`src/rtl/button_event_gen_pkg.sv`:
```
// button_event_gen_pkg: shared per-button state encoding and 50 MHz default timings.
package button_event_gen_pkg;
  typedef enum logic [2:0] {WAIT_REL, IDLE, COUNT, HELD, LOCK} btn_state_t;
  localparam int CNT_W_DEF = 28;
  localparam int LONG_CYCLES_DEF = 150_000_000;
  localparam int COMBO_CYCLES_DEF = 250_000_000;
endpackage

```
`src/rtl/button_event_gen_if.sv`:
```
// button_event_gen_if: debounced button levels in, one-cycle semantic events out.
interface button_event_gen_if;
  logic btn1_pressed;
  logic btn2_pressed;
  logic btn1_short;
  logic btn1_long;
  logic btn2_short;
  logic btn2_long;
  logic combo;
  modport master (
    output btn1_pressed, btn2_pressed,
    input  btn1_short, btn1_long, btn2_short, btn2_long, combo
  );
  modport slave (
    input  btn1_pressed, btn2_pressed,
    output btn1_short, btn1_long, btn2_short, btn2_long, combo
  );
endinterface

```
`src/rtl/button_event_gen_press_classifier.sv`:
```
// press_classifier: classifies one button's presses into short/long one-cycle pulses.
module press_classifier
  import button_event_gen_pkg::*;
#(
  parameter int LONG_CYCLES = LONG_CYCLES_DEF,
  parameter int CNT_W = CNT_W_DEF
) (
  input  logic clk,
  input  logic rst,
  input  logic pressed,
  input  logic lock,
  output logic short_p,
  output logic long_p
);
  localparam logic [CNT_W-1:0] LAST = CNT_W'(LONG_CYCLES - 1);
  btn_state_t state, state_n;
  logic [CNT_W-1:0] cnt, cnt_n;
  logic short_n, long_n;
  always_ff @(posedge clk or posedge rst)
    if (rst) begin
      state <= WAIT_REL;
      cnt <= '0;
      short_p <= 1'b0;
      long_p <= 1'b0;
    end else begin
      state <= state_n;
      cnt <= cnt_n;
      short_p <= short_n;
      long_p <= long_n;
    end
  always_comb begin
    state_n = state;
    cnt_n = cnt;
    short_n = 1'b0;
    long_n = 1'b0;
    if (lock) begin
      state_n = LOCK;
      cnt_n = '0;
    end else
      case (state)
        WAIT_REL: state_n = pressed ? WAIT_REL : IDLE;
        IDLE: if (pressed) begin
          state_n = COUNT;
          cnt_n = CNT_W'(1);
        end
        COUNT: if (!pressed) begin
          short_n = 1'b1;
          state_n = IDLE;
          cnt_n = '0;
        end else begin
          cnt_n = cnt + 1'b1;
          long_n = cnt == LAST;
          state_n = cnt == LAST ? HELD : COUNT;
        end
        HELD: if (!pressed) begin
          state_n = IDLE;
          cnt_n = '0;
        end
        default: state_n = IDLE;
      endcase
  end
endmodule

```
`src/rtl/button_event_gen.sv`:
```
// button_event_gen: two press classifiers plus the combo-hold counter and lock that suppresses them.
module button_event_gen
  import button_event_gen_pkg::*;
#(
  parameter int LONG_CYCLES = LONG_CYCLES_DEF,
  parameter int COMBO_CYCLES = COMBO_CYCLES_DEF,
  parameter int CNT_W = CNT_W_DEF
) (
  input logic clk,
  input logic rst,
  button_event_gen_if.slave bus
);
  localparam logic [CNT_W-1:0] CMAX = CNT_W'(COMBO_CYCLES);
  logic both, lock_q, lock_n, combo_n;
  logic [CNT_W-1:0] ccnt, ccnt_n;
  assign both = bus.btn1_pressed & bus.btn2_pressed;
  // Lock feeds the classifiers combinationally so both enter LOCK on the first overlap edge.
  assign lock_n = both | (lock_q & (bus.btn1_pressed | bus.btn2_pressed));
  assign ccnt_n = !both ? '0 : ccnt == CMAX ? ccnt : ccnt + 1'b1;
  assign combo_n = both && ccnt == CMAX - 1'b1;
  always_ff @(posedge clk or posedge rst)
    if (rst) begin
      lock_q <= 1'b0;
      ccnt <= '0;
      bus.combo <= 1'b0;
    end else begin
      lock_q <= lock_n;
      ccnt <= ccnt_n;
      bus.combo <= combo_n;
    end
  press_classifier #(.LONG_CYCLES(LONG_CYCLES), .CNT_W(CNT_W)) u_btn1 (
    .clk(clk), .rst(rst), .pressed(bus.btn1_pressed), .lock(lock_n),
    .short_p(bus.btn1_short), .long_p(bus.btn1_long)
  );
  press_classifier #(.LONG_CYCLES(LONG_CYCLES), .CNT_W(CNT_W)) u_btn2 (
    .clk(clk), .rst(rst), .pressed(bus.btn2_pressed), .lock(lock_n),
    .short_p(bus.btn2_short), .long_p(bus.btn2_long)
  );
endmodule

```
`src/flat_wrapper.sv`:
```
// flat-port wrapper written by rule: the top's interface ports become plain ports
module button_event_gen_flat import button_event_gen_pkg::*;
#(
  parameter int LONG_CYCLES = LONG_CYCLES_DEF,
  parameter int COMBO_CYCLES = COMBO_CYCLES_DEF,
  parameter int CNT_W = CNT_W_DEF
)
  (clk, rst, bus_btn1_pressed, bus_btn2_pressed, bus_btn1_short, bus_btn1_long, bus_btn2_short, bus_btn2_long, bus_combo);
  button_event_gen_if bus_i ();
  input logic clk;
  input logic rst;
  input wire logic [$bits(bus_i.btn1_pressed)-1:0] bus_btn1_pressed;
  input wire logic [$bits(bus_i.btn2_pressed)-1:0] bus_btn2_pressed;
  output wire logic [$bits(bus_i.btn1_short)-1:0] bus_btn1_short;
  output wire logic [$bits(bus_i.btn1_long)-1:0] bus_btn1_long;
  output wire logic [$bits(bus_i.btn2_short)-1:0] bus_btn2_short;
  output wire logic [$bits(bus_i.btn2_long)-1:0] bus_btn2_long;
  output wire logic [$bits(bus_i.combo)-1:0] bus_combo;
  assign bus_i.btn1_pressed = bus_btn1_pressed;
  assign bus_i.btn2_pressed = bus_btn2_pressed;
  assign bus_btn1_short = bus_i.btn1_short;
  assign bus_btn1_long = bus_i.btn1_long;
  assign bus_btn2_short = bus_i.btn2_short;
  assign bus_btn2_long = bus_i.btn2_long;
  assign bus_combo = bus_i.combo;
  button_event_gen #(.LONG_CYCLES(LONG_CYCLES), .COMBO_CYCLES(COMBO_CYCLES), .CNT_W(CNT_W)) u_core (.clk(clk), .rst(rst), .bus(bus_i));
endmodule
```
`config.mk`:
```
export PLATFORM = asap7
export DESIGN_NAME = button_event_gen_flat
export DESIGN_NICKNAME = d
export VERILOG_FILES = /design/src/rtl/button_event_gen_pkg.sv /design/src/rtl/button_event_gen_if.sv /design/src/rtl/button_event_gen_press_classifier.sv /design/src/rtl/button_event_gen.sv /design/src/flat_wrapper.sv
export SDC_FILE = /design/constraint.sdc
export NUM_CORES = 1
export LEC_CHECK = 0
export BUFFER_PORTS_ARGS = -buffer_cell BUFx2_ASAP7_75t_R
export CORE_ASPECT_RATIO = 1.25
export CORE_MARGIN = 0.5
export CORE_UTILIZATION = 35
export CORNER = BC
export CTS_CLUSTER_SIZE = 24
export DETAILED_ROUTE_END_ITERATION = 7
export PLACE_DENSITY = 0.59
export SKIP_CTS_REPAIR_TIMING = 1
export SLEW_MARGIN = 20
export SYNTH_ARGS = -nofsm -noshare
export SYNTH_HDL_FRONTEND = slang
export SYNTH_SLANG_ARGS = --single-unit
```
`constraint.sdc`:
```
# times in ps, capacitances in fF
create_clock -name clk -period 320 [get_ports clk]
set_clock_uncertainty 15 [all_clocks]
set_input_delay 64 -clock clk [delete_from_list [all_inputs] [get_ports clk]]
set_output_delay 64 -clock clk [all_outputs]
set_load 2 [all_outputs]
```
# Word-level counts from Yosys, hierarchy flattened
# Index checks and enable logic that the tools add are counted.
[word_totals] ff_bits=96 inputBits=4 n_memories=0 latch_bits=0 mem_bits_rw=0 mem_bits_ro=0
[classes] magnitude_cmp=0 mul=0 addsub=3 muxes=38 reduce_logical=9 shift=0 bitwise_logic=4 n_div=0 eq_ne=15
[ops] cell="2-to-1 mux 28 bit" n=10
[ops] cell="case mux 28 bit (3 select lines)" n=2
[ops] cell="equality test 28 bit, second input constant" n=4
[ops] cell="adder 28 x 1 -> 28 bit, second input constant" n=3
[ops] cell="case mux 3 bit (4 select lines)" n=2
[ops] cell="2-to-1 mux 3 bit" n=6
[ops] cell="2-to-1 mux 1 bit" n=16
[ops] cell="equality test 3 x 2 -> 1 bit, second input constant" n=4
[ops] cell="inequality test 3 x 2 -> 1 bit, second input constant" n=4
[ops] cell="nonzero test 4 bit" n=2
[ops] cell="equality test 3 x 1 -> 1 bit, second input constant" n=2
[ops] cell="logical NOT 3 bit" n=2
[ops] cell="AND reduction 3 bit" n=2
[ops] cell="2-to-1 mux 2 bit" n=2
[ops] cell="AND reduction 2 bit" n=2
[ops] cell="bitwise AND 1 bit" n=2
[ops] cell="inequality test 2 bit, second input constant" n=1
[ops] cell="bitwise OR 1 bit" n=2
[ops] cell="logical AND 1 bit" n=1

# Depth between registers and ports, before layout
# Gate-level depths: netlist of the first run.
[logic_depth] ltp_word=5 mapped_depth=8 depth_no_buf=6

# By module
# Synthesis of the first run repeated with hierarchy kept, for this count alone.
[hier_totals] hier_cells=503 hier_area_um2=76.370
[modules_own_cells] module="press_classifier" cells_each=181 area_each_um2=27.017 n_inst=2
[modules_own_cells] module="button_event_gen" cells_each=141 area_each_um2=22.337 n_inst=1

# Worst setup path before layout of the first run
# No wires, ideal clock.
[synth_timing] kind="reg-to-reg" startpoint="register u_core.ccnt[0]" endpoint="register u_core.ccnt[25]" setup_time_ps=14.6 arrival_time_ps=245.7 required_ps=290.4 synth_period_minus_slack_ps=275.3 stages_incl_launch_ff=7 path_buffers=0 setup_slack_ps=44.7 path_cell_list="DFFASRHQNx1 OR4x2 OR3x2 OR4x2 OR5x1 XOR2x2 AND2x4"
[synth_between] elab_chain_len=3 elab_cells_between_ends=5
[synth_lines] element="start: declaration" line_no="button_event_gen.sv:15" text="logic [CNT_W-1:0] ccnt, ccnt_n;"
[synth_lines] element="start signal: assignment" line_no="button_event_gen.sv:28" text="ccnt <= ccnt_n;"
[synth_lines] element="adder 28 x 1 -> 28 bit" line_no="button_event_gen.sv:19" text="assign ccnt_n = !both ? '0 : ccnt == CMAX ? ccnt : ccnt + 1'b1;"
[synth_lines] element="2-to-1 mux 28 bit (2 in series)" line_no="button_event_gen.sv:19"
# Several ways; a longest one is shown, not always the timed one. The select of a mux whose other input is x is not followed.
# A chain may end at the register's enable or synchronous reset.

# Worst setup path after layout of the first run
[layout_timing] startpoint="register u_core.ccnt[1]" endpoint="register u_core.ccnt[25]"
# Same word-level chain as after synthesis.

==> impl_table.tex, run 1 <==
\begin{tabular}{lr}
\hline
Metric & Value \\
\hline
\multicolumn{2}{l}{\textbf{Status}} \\
Run status & complete, no violations \\
\multicolumn{2}{l}{\textbf{Worst setup path}} \\
CP Capture Type & flop \\
Reg-to-reg startpoint & u\_core.ccnt[1] \\
Launching instance or port of the critical path & u\_core.ccnt[1] \\
Worst setup path category & reg -> reg \\
Startpoint kind of the worst setup timing path & flop \\
R2R cell count & 6 \\
Arrival time worst endpoint & 315 ps \\
Worst-path fanout max & 7 \\
Required time of the worst setup path & 342 ps \\
\multicolumn{2}{l}{\textbf{Floorplanning}} \\
Die X & 13.8 µm \\
Std-Cell Core Area & 204 µm² \\
Height of the die & 17.1 µm \\
I/O pins & 9 \\
Floorplan die area & 236 µm² \\
Initial Util & 35.4\% \\
Number of rows created at floorplan & 59 \\
\multicolumn{2}{l}{\textbf{Route}} \\
Antenna Violating Nets Remaining & 0 \\
Drt first pass iters & 2 \\
Final routed wirelength across all metal layers & 1210 µm \\
Vias after detailed routing & 4,537 \\
DRC violation count after routing & 0 \\
Initial DRC Count & 123 \\
Via density per instance & 6.59 \\
Routed length per instance & 1.75 µm \\
\multicolumn{2}{l}{\textbf{Flow run}} \\
Max-Cap Viols & 0 \\
\multicolumn{2}{l}{\textbf{Finish}} \\
Layout-stage area growth over the synthesis result & 13.3\% \\
Layout fillers & 997 \\
Antenna cells & 0 \\
Number of nets in the layout & 569 \\
Post-route core utilization & 40.1\% \\
Register Area & 36.4 µm² \\
Ratio of cells with drive above 1 in the final layout & 25.3\% \\
Area of combinational cells with multiple inputs & 32.7 µm² \\
\multicolumn{2}{l}{\textbf{Synth}} \\
Share of synthesized flip-flops with an asynchronous set or reset & 100\% \\
Cell type with the largest total area after synthesis & DFFASRHQNx1 \\
Area of the mapped netlist & 72.2 µm² \\
Proportion of netlist area held by the largest area contributor & 50.4\% \\
Cell with the most instances after synthesis & DFFASRHQNx1 \\
Primary flip-flop cell chosen by synthesis mapping & DFFASRHQNx1 \\
Number of synthesized register bits & 96 \\
Count of synthesis-stage warnings from yosys & 1 \\
Distinct cells, synth & 33 \\
Synth top cells by count & DFFASRHQNx1 (96), AND3x1 (47), INVx1 (41) \\
Average size of a mapped cell & 0.157 µm² \\
Gate count after technology mapping & 461 \\
Dominant cells by area after synthesis & DFFASRHQNx1 (50\%), AND3x1 (5.7\%), OAI21x1 (5.3\%) \\
Fraction of the yosys area taken by sequential cells & 50.4\% \\
\multicolumn{2}{l}{\textbf{CTS}} \\
Total number of H-tree levels & 3 \\
Clock tree from TritonCTS & done \\
Total clock buffers created by CTS & 9 \\
Clock root buffer & BUFx4 \\
Count of clock tree sinks & 96 \\
Register clock-pin slew on the reported worst setup and hold paths & 25 ps \\
Clock Path Buffers & 2 \\
Clock latency on the worst-skew pair & 52 ps \\
\multicolumn{2}{l}{\textbf{STA}} \\
RSZ-0062 raised after global routing & false \\
Final clock period utilization by the worst path & 91.5\% \\
Final Setup Violations & 0 \\
Min Clock Period, post-route & 293 ps \\
Setup Total Neg Slack & 0 ps \\
Least-Margin Pin Slew & 109 ps \\
Minimum setup slack in the final design & 27.3 ps \\
Number of max-slew violations in the final report & 0 \\
Fin. Hold Viols & 0 \\
F\_max & 3420 MHz \\
Worst max-slew margin expressed relative to the limit & 66.0\% \\
\multicolumn{2}{l}{\textbf{Pwr}} \\
P\_leak & 35.6 nW \\
Power density relative to cell area & 7400 nW/µm² \\
Peak supply drop & 2.47 mV \\
\multicolumn{2}{l}{\textbf{Global route}} \\
Vias in the first global route & 4,248 \\
Global-route wire length before repair & 1990 µm \\
Total routing resource utilization after global routing & 6.47\% \\
Maximum number of pins on one net before global-route repair & 33 \\
Aggregate global routing overflow & 0 \\
\multicolumn{2}{l}{\textbf{Placed design}} \\
Post-Place Setup Slack & 23.1 ps \\
Weighted congestion reported at the end of routability-driven placement & 0.517 \\
Detailed Place HPWL & 840 µm \\
Number of I/O port buffers & 8 \\
\multicolumn{2}{l}{\textbf{Min path}} \\
Class of the tightest hold or removal check & in -> async \\
\hline
\end{tabular}
[cells in the final DEF, fill, tap and decap left out, types with 2 or more instances in the layout]
master,count
OR2x2,15
OR3x1,25
DFFASRHQNx1,96
OA211x2,13
BUFx4,9
OR2x4,2
AND5x1,5
AND3x1,47
AND2x4,3
BUFx3,6
INVx1,40
OR4x2,4
OR5x1,15
XOR2x2,23
AND4x1,11
TIEHIx1,96
AO31x2,2
NOR2x1,7
AND2x2,34
AO211x2,2
NAND2x1,15
AOI21x1,4
INVx3,2
OAI21x1,33
XNOR2x2,8
OR4x1,20
AO21x1,10
BUFx2,8
[registers in the layout (all words and copies together), names as in the netlist]
signal                 count
u_core.ccnt               28
u_core.u_btn1.cnt         28
u_core.u_btn2.cnt         28
u_core.u_btn1.state        3
u_core.u_btn2.state        3
u_core.bus.combo           1
u_core.lock_q              1
u_core.u_btn1.long_p       1
u_core.u_btn1.short_p      1
u_core.u_btn2.long_p       1
u_core.u_btn2.short_p      1
[logic make-up (layout without fill, tap and decap cells)]
kind of cell	after synthesis	after routing	synth area share (%)
AOI/OAI and AO/OA	66	66	10.9
buffers and inverters	58	72	4.20
adders and majority gates	1	1	0.182
xor gates and xnor gates	32	32	7.13
and+or+nand+nor	207	207	27.1
DFF	96	96	50.4
other	1	96	0.0606
[report_power, final]
group	switching, W	internal [W]
sequential	0.00000800	0.000256
combinational	0.0000477	0.0000187
clock	0.000162	0.000113
total	0.000218	0.000388
[metal layers]
metal / wire [µm] / track usage (%)
M4: 60 / 1.59
M6: 0 / 0
M3: 647 / 14.0
M7: 0 / 0
M5: 22 / 1.93
M2: 475 / 14.0
[metrics by stage]
stage          total power (W)  hold slack, ps  std cells  area (µm²)
2_1_floorplan         0.000331            31.0        556        76.4
3_3_place_gp          0.000338            32.7        672        79.8
3_5_place_dp          0.000339            33.6        672        79.8
4_1_cts               0.000611            14.2        688        81.8
5_1_grt               0.000628            15.2        688        81.8
6_report              0.000606            15.2        688        81.8
[critical path: stages (launching register included)]
cell	delay (ps)
DFFASRHQNx1	57
OR4x2	44
OR3x2	35
OR4x2	40
OR5x1	43
XOR2x2	29
AND2x4	13
[path summary, 6_finish.rpt]
check,endpoint,slack [ps]
max,u_core.ccnt[25],27
min,u_core.u_btn1.cnt[8],15
max reg2reg,u_core.ccnt[25],27
min reg2reg,u_core.bus.combo,34
max in group asynchronous,u_core.ccnt[2],198
min in group clk,u_core.u_btn2.state[1],16
[layout make-up]
cell class / instances / share of cell area (%)
Clock buffer: 11 / 1.62
Sequential cell: 96 / 44.5
Inverter: 41 / 2.21
Timing Repair Buffer: 15 / 1.53
Tie cell: 96 / 5.13
Tap cell: 118 / 4.21
Clock inverter: 5 / 0.802
Multi-Input combinational cell: 306 / 40.0
(Power assumes the default switching activity.)
==> inputs of run 2 (changes only) <==
--- a/config.mk
+++ b/config.mk
@@ -12,8 +12,7 @@
 export CORNER = BC
 export CTS_CLUSTER_SIZE = 24
 export DETAILED_ROUTE_END_ITERATION = 7
-export PLACE_DENSITY = 0.59
-export SKIP_CTS_REPAIR_TIMING = 1
+export PLACE_DENSITY = 0.53
 export SLEW_MARGIN = 20
 export SYNTH_ARGS = -nofsm -noshare
 export SYNTH_HDL_FRONTEND = slang
==> constraint.sdc (replaced) <==
# times in ps, capacitances in fF
create_clock -name clk -period 290 [get_ports clk]
set_clock_uncertainty 15 [all_clocks]
set_input_delay 58 -clock clk [delete_from_list [all_inputs] [get_ports clk]]
set_output_delay 58 -clock clk [all_outputs]
set_load 2 [all_outputs]
==> impl_table.tex, run 2 (synthesized netlist as in run 1, its figures left out) <==
\begin{tabular}{lr}
\hline
Metric & Value \\
\hline
\multicolumn{2}{l}{\textbf{STA}} \\
Setup Total Neg Slack & 0 ps \\
Number of max-slew violations in the final report & 0 \\
F\_max & 3670 MHz \\
Final clock period utilization by the worst path & 93.9\% \\
RSZ-0062 raised after global routing & false \\
Fin. Hold Viols & 0 \\
Min Clock Period, post-route & 272 ps \\
Least-Margin Pin Slew & 122 ps \\
Worst max-slew margin expressed relative to the limit & 62.0\% \\
Minimum setup slack in the final design & 17.7 ps \\
Worst hold slack after final layout & 7.10 ps \\
Final Setup Violations & 0 \\
\multicolumn{2}{l}{\textbf{Finish}} \\
Number of nets in the layout & 585 \\
Regs by FF count & u\_core.ccnt (28), u\_core.u\_btn1.cnt (28), u\_core.u\_btn2.cnt (28) \\
Final instance count without filler cells & 703 \\
Antenna cells & 0 \\
Commonest cells after routing, fill and taps aside & DFFASRHQNx1 (96), TIEHIx1 (96), AND3x1 (47) \\
Ratio of cells with drive above 1 in the final layout & 27.2\% \\
Layout-stage area growth over the synthesis result & 14.7\% \\
\multicolumn{2}{l}{\textbf{Global route}} \\
Total routing resource utilization after global routing & 6.65\% \\
Aggregate global routing overflow & 0 \\
Vias in the first global route & 4,406 \\
Maximum number of pins on one net before global-route repair & 44 \\
Global-route wire length before repair & 2040 µm \\
\multicolumn{2}{l}{\textbf{Floorplanning}} \\
I/O pins & 9 \\
Std-Cell Core Area & 204 µm² \\
Height of the die & 17.1 µm \\
Die X & 13.8 µm \\
Initial Util & 35.4\% \\
Floorplan die area & 236 µm² \\
Number of rows created at floorplan & 59 \\
\multicolumn{2}{l}{\textbf{Route}} \\
Drt first pass iters & 3 \\
Antenna Violating Nets Remaining & 0 \\
Final routed wirelength across all metal layers & 1210 µm \\
Vias after detailed routing & 4,580 \\
Routed length per instance & 1.72 µm \\
Initial DRC Count & 163 \\
DRC violation count after routing & 0 \\
Via density per instance & 6.51 \\
\multicolumn{2}{l}{\textbf{Worst setup path}} \\
R2R cell count & 6 \\
CP Capture Type & flop \\
Required time of the worst setup path & 311 ps \\
Highest cell delay on the worst timing path & 54 ps \\
Worst-path fanout max & 5 \\
Crit-path slowest cell & DFFASRHQNx1 \\
Startpoint kind of the worst setup timing path & flop \\
Arrival time worst endpoint & 294 ps \\
Cell chain of the critical path & OR4x1, OR5x1, OR4x2, OR5x1, XOR2x2, AND2x4 \\
Most numerous cell on the critical path & OR5x1 \\
Worst setup path category & reg -> reg \\
\multicolumn{2}{l}{\textbf{CTS}} \\
Clock Path Buffers & 2 \\
Number of buffers added for setup after CTS & 0 \\
Cts repair resizes & 0 \\
Register clock-pin slew on the reported worst setup and hold paths & 22 ps \\
Total clock buffers created by CTS & 9 \\
Total number of H-tree levels & 3 \\
Clock tree from TritonCTS & done \\
Hold buffer count at CTS & 0 \\
Clock latency on the worst-skew pair & 50 ps \\
Clock root buffer & BUFx4 \\
Count of clock tree sinks & 96 \\
\multicolumn{2}{l}{\textbf{Pwr}} \\
Post-layout power & 0.000647 W \\
Peak supply drop & 2.22 mV \\
Power density relative to cell area & 7810 nW/µm² \\
P\_leak & 37.8 nW \\
\multicolumn{2}{l}{\textbf{Placed design}} \\
Weighted congestion reported at the end of routability-driven placement & 0.532 \\
Post-Place Setup Slack & 20.2 ps \\
Detailed Place HPWL & 859 µm \\
Total placed cells including tap cells & 688 \\
Number of I/O port buffers & 8 \\
\multicolumn{2}{l}{\textbf{Status}} \\
Run status & complete, no violations \\
\multicolumn{2}{l}{\textbf{Min path}} \\
Class of the tightest hold or removal check & in -> async \\
\multicolumn{2}{l}{\textbf{Flow run}} \\
Max-Cap Viols & 0 \\
\hline
\end{tabular}
run 2: metrics by stage:
step / cell area, µm² / util, %
global placement: 81.2 / 39.8
detailed placement: 81.2 / 39.8
CTS: 82.8 / 40.6
finish: 82.8 / 40.6
floorplan: 76.4 / -
global route: 82.8 / 40.6
run 2: layout make-up:
type                    instances  area [µm²]
inverters                      41        1.81
clock buffers                  11        1.22
fillers                      1003         121
well taps                     118        3.44
clock inverters                 4       0.335
tie cells                      96        4.20
repair buffers                 31        2.65
multi-input cells             306        32.7
flip-flops and latches         96        36.4
run 2: final timing paths:
check                                      start                endpoint  slack (ps)
worst min register to register    u_core.ccnt[7]        u_core.bus.combo          31
worst min-delay path                         rst   u_core.u_btn1.cnt[27]           7
worst max register to register   u_core.ccnt[15]         u_core.ccnt[25]          18
worst max-delay path             u_core.ccnt[15]         u_core.ccnt[25]          18
max in group asynchronous                    rst          u_core.ccnt[6]         176
min in group clk                bus_btn2_pressed  u_core.u_btn2.state[1]          12
run 2: layer usage:
layer / GRT usage (%) / wire, µm / part of all wire, %
M7: 0 / 0 / 0
M6: 0 / 0 / 0
M4: 1.36 / 47 / 3.9
M5: 2.58 / 30 / 2.5
M3: 14.2 / 645 / 53
M2: 14.3 / 485 / 40
run 2: report_power, final:
part           switching (W)  internal [W]
registers         0.00000649      0.000283
clock network       0.000169      0.000111
logic              0.0000550     0.0000224
total               0.000231      0.000416
run 2: worst max-delay path: cells and delay by family, from the launching register on:
family / cells / cell delay (ps)
XOR/XNOR: 1 / 29
AND/OR/NAND/NOR: 5 / 159
flip-flops: 1 / 54
==> inputs of run 3 (changes only) <==
--- a/config.mk
+++ b/config.mk
@@ -6,14 +6,18 @@
 export NUM_CORES = 1
 export LEC_CHECK = 0
 export BUFFER_PORTS_ARGS = -buffer_cell BUFx2_ASAP7_75t_R
+export CELL_PAD_IN_SITES_DETAIL_PLACEMENT = 2
+export CELL_PAD_IN_SITES_GLOBAL_PLACEMENT = 2
 export CORE_ASPECT_RATIO = 1.25
 export CORE_MARGIN = 0.5
 export CORE_UTILIZATION = 35
 export CORNER = BC
 export CTS_CLUSTER_SIZE = 24
 export DETAILED_ROUTE_END_ITERATION = 7
-export PLACE_DENSITY = 0.53
+export PLACE_DENSITY = 0.68
 export SLEW_MARGIN = 20
 export SYNTH_ARGS = -nofsm -noshare
 export SYNTH_HDL_FRONTEND = slang
+export SYNTH_HIERARCHICAL = 1
+export SYNTH_MINIMUM_KEEP_SIZE = 0
 export SYNTH_SLANG_ARGS = --single-unit
==> impl_table.tex, run 3 <==
\begin{tabular}{lr}
\hline
Metric & Value \\
\hline
\multicolumn{2}{l}{\textbf{Synth}} \\
Fraction of the yosys area taken by sequential cells & 47.7\% \\
Number of synthesized register bits & 96 \\
Dominant cells by area after synthesis & DFFASRHQNx1 (48\%), AND3x1 (6.0\%), AND2x2 (5.2\%) \\
Average size of a mapped cell & 0.152 µm² \\
Cell with the most instances after synthesis & DFFASRHQNx1 \\
Distinct cells, synth & 31 \\
Area of the mapped netlist & 76.4 µm² \\
Proportion of netlist area held by the largest area contributor & 47.7\% \\
Primary flip-flop cell chosen by synthesis mapping & DFFASRHQNx1 \\
Gate count after technology mapping & 503 \\
Synth top cells by count & DFFASRHQNx1 (96), AND3x1 (52), INVx1 (48) \\
Share of synthesized flip-flops with an asynchronous set or reset & 100\% \\
Cell type with the largest total area after synthesis & DFFASRHQNx1 \\
Count of synthesis-stage warnings from yosys & 35 \\
\multicolumn{2}{l}{\textbf{Worst setup path}} \\
CP Capture Type & flop \\
Worst-path fanout max & 12 \\
Reg-to-reg critical path endpoint & u\_core/u\_btn2/cnt[14] \\
R2R cell count & 6 \\
Required time of the worst setup path & 312 ps \\
Crit-path slowest cell & DFFASRHQNx1 \\
Highest cell delay on the worst timing path & 56 ps \\
Worst setup path category & reg -> reg \\
Cell chain of the critical path & INVx1, AND4x2, NOR3x1, OR4x1, XOR2x2, AND2x2 \\
Arrival time worst endpoint & 275 ps \\
Launching instance or port of the critical path & u\_core/u\_btn2/state[0] \\
Reg-to-reg startpoint & u\_core/u\_btn2/state[0] \\
Setup slack of the worst register-to-register path & 37 ps \\
Startpoint kind of the worst setup timing path & flop \\
\multicolumn{2}{l}{\textbf{Finish}} \\
Final instance count without filler cells & 730 \\
Ratio of cells with drive above 1 in the final layout & 24.8\% \\
Layout fillers & 1,277 \\
Layout-stage area growth over the synthesis result & 11.3\% \\
Number of nets in the layout & 607 \\
Regs by FF count & u\_core/ccnt (28), u\_core/u\_btn1/cnt (28), u\_core/u\_btn2/cnt (28) \\
Commonest cells after routing, fill and taps aside & DFFASRHQNx1 (96), TIEHIx1 (96), AND3x1 (52) \\
Antenna cells & 0 \\
\multicolumn{2}{l}{\textbf{CTS}} \\
Number of buffers added for setup after CTS & 0 \\
Clock tree from TritonCTS & done \\
Register clock-pin slew on the reported worst setup and hold paths & 23 ps \\
Clock root buffer & BUFx4 \\
Total number of H-tree levels & 3 \\
Cts repair resizes & 0 \\
Clock Path Buffers & 2 \\
Clock latency on the worst-skew pair & 51 ps \\
Count of clock tree sinks & 96 \\
Total clock buffers created by CTS & 9 \\
\multicolumn{2}{l}{\textbf{Route}} \\
DRC violation count after routing & 0 \\
Via density per instance & 6.54 \\
Drt first pass iters & 4 \\
Final routed wirelength across all metal layers & 1440 µm \\
Initial DRC Count & 92 \\
Antenna Violating Nets Remaining & 0 \\
Routed length per instance & 1.97 µm \\
Vias after detailed routing & 4,777 \\
\multicolumn{2}{l}{\textbf{Placed design}} \\
Post-Place Setup Slack & 17.9 ps \\
Weighted congestion reported at the end of routability-driven placement & 0.539 \\
Detailed Place HPWL & 1040 µm \\
Total placed cells including tap cells & 713 \\
Number of I/O port buffers & 8 \\
\multicolumn{2}{l}{\textbf{Global route}} \\
Maximum number of pins on one net before global-route repair & 34 \\
Vias in the first global route & 4,916 \\
Total routing resource utilization after global routing & 7.55\% \\
Global-route wire length before repair & 2390 µm \\
Aggregate global routing overflow & 0 \\
\multicolumn{2}{l}{\textbf{STA}} \\
RSZ-0062 raised after global routing & false \\
Least-Margin Pin Slew & 84.9 ps \\
F\_max & 3950 MHz \\
Number of max-slew violations in the final report & 0 \\
Worst max-slew margin expressed relative to the limit & 73.5\% \\
Fin. Hold Viols & 0 \\
Minimum setup slack in the final design & 36.8 ps \\
Setup Total Neg Slack & 0 ps \\
Final Setup Violations & 0 \\
Min Clock Period, post-route & 253 ps \\
Final clock period utilization by the worst path & 87.3\% \\
\multicolumn{2}{l}{\textbf{Floorplanning}} \\
Number of rows created at floorplan & 61 \\
Floorplan die area & 249 µm² \\
Std-Cell Core Area & 216 µm² \\
Die X & 14.2 µm \\
I/O pins & 9 \\
Initial Util & 35.3\% \\
Height of the die & 17.5 µm \\
\multicolumn{2}{l}{\textbf{Pwr}} \\
Switching power share of the total & 37.8\% \\
P\_leak & 37.4 nW \\
Sequential power share & 44.4\% \\
Power density relative to cell area & 7710 nW/µm² \\
Clock share of power & 43.4\% \\
Combinational group share of total power & 12.2\% \\
Peak supply drop & 2.50 mV \\
P\_sw & 0.000248 W \\
Design internal power & 0.000408 W \\
\multicolumn{2}{l}{\textbf{Flow run}} \\
Max-Cap Viols & 0 \\
\multicolumn{2}{l}{\textbf{Min path}} \\
Class of the tightest hold or removal check & in -> async \\
\multicolumn{2}{l}{\textbf{Status}} \\
Run status & complete, no violations \\
\hline
\end{tabular}
==> run 3: changes by cell type after synthesis, moves of 6 or more <==
| cell | previous run | this run |
|---|---|---|
| NAND2x1 | 15 | 24 |
| NOR3x1 | 0 | 7 |
| INVx1 | 41 | 48 |
| BUFx3 | 0 | 6 |
| OR2x2 | 15 | 9 |
| XNOR2x2 | 8 | 17 |
| AND2x2 | 34 | 45 |
==> run 3: timing repair <==
action / in CTS / in global routing
endpoints found under the hold margin: 4 / 0
hold buffers: 1 / 0
setup endpoints to repair: 0 / 0
==> run 3: layout make-up <==
| class | instances | area (µm²) | share of cell area [%] |
|---|---|---|---|
| repair buffers | 19 | 1.53 | 1.80 |
| clock inverters | 6 | 0.510 | 0.600 |
| inverters | 48 | 2.10 | 2.47 |
| clock buffers | 10 | 1.09 | 1.29 |
| flip-flops and latches | 96 | 36.4 | 42.8 |
| multi-input cells | 333 | 35.6 | 41.9 |
| tie cells | 96 | 4.20 | 4.94 |
| well taps | 122 | 3.56 | 4.18 |
==> run 3: metal layers <==
layer | GRT usage (%) | wire length, µm | vias to the layer above
M1 | - | - | 1840
M2 | 15.9 | 558 | 2832
M3 | 17.1 | 815 | 88
M4 | 1.55 | 39 | 17
M5 | 1.95 | 23 | 0
M6 | 0 | 0 | 0
M7 | 0 | 0 | -
==> run 3: cells by family (layout without fill, tap and decap cells) <==
family | count (synthesis) | after routing | synth area share (%)
other | 3 | 96 | 0.172
AO/OA/AOI/OAI | 62 | 62 | 9.66
buffers and inverters | 71 | 83 | 5.50
AND/OR/NAND/NOR | 234 | 234 | 29.3
adder cells (fa/ha/maj) | 1 | 1 | 0.172
flip-flops | 96 | 96 | 47.7
XOR/XNOR | 36 | 36 | 7.56
==> run 3: worst max-delay path by stage <==
stage	to	slack [ps]	cells past startpoint
final	u_core/u_btn2/cnt[14]	37	6
after global routing	u_core/u_btn2/cnt[27]	27	6
after CTS	u_core/u_btn2/cnt[16]	39	6
after detailed placement	u_core/u_btn2/cnt[14]	18	6
after global placement	u_core/u_btn2/cnt[14]	20	6
after floorplan	u_core/ccnt[17]	50	8
==> run 3: worst max-delay path, delay by kind of cell, from the launching register on <==
kind	cells	cell delay, ps
AND/OR/NAND/NOR	4	124
flip-flops	1	56
XOR/XNOR	1	28
buffers and inverters	1	13
==> run 3: power by group through the flow <==
stage / Clock (W) / Combinational, W / Sequential, W
final: 0.000285 / 0.0000799 / 0.000291
after floorplan: 0 / 0.0000692 / 0.000301
after global routing: 0.000305 / 0.0000862 / 0.000292
after global placement: 0 / 0.0000792 / 0.000300
after CTS: 0.000292 / 0.0000806 / 0.000291
after detailed placement: 0 / 0.0000801 / 0.000301
==> run 3: per-stage QoR <==
step | hold WS (ps) | power (W) | area [µm²] | util [%]
global route | 7.55 | 0.000683 | 85.0 | 39.3
finish | 9.06 | 0.000656 | 85.0 | 39.3
CTS | 6.69 | 0.000663 | 85.0 | 39.3
floorplan | 32.2 | 0.000370 | 80.4 | -
global placement | 34.3 | 0.000380 | 83.4 | 38.6
detailed placement | 34.2 | 0.000381 | 83.4 | 38.6
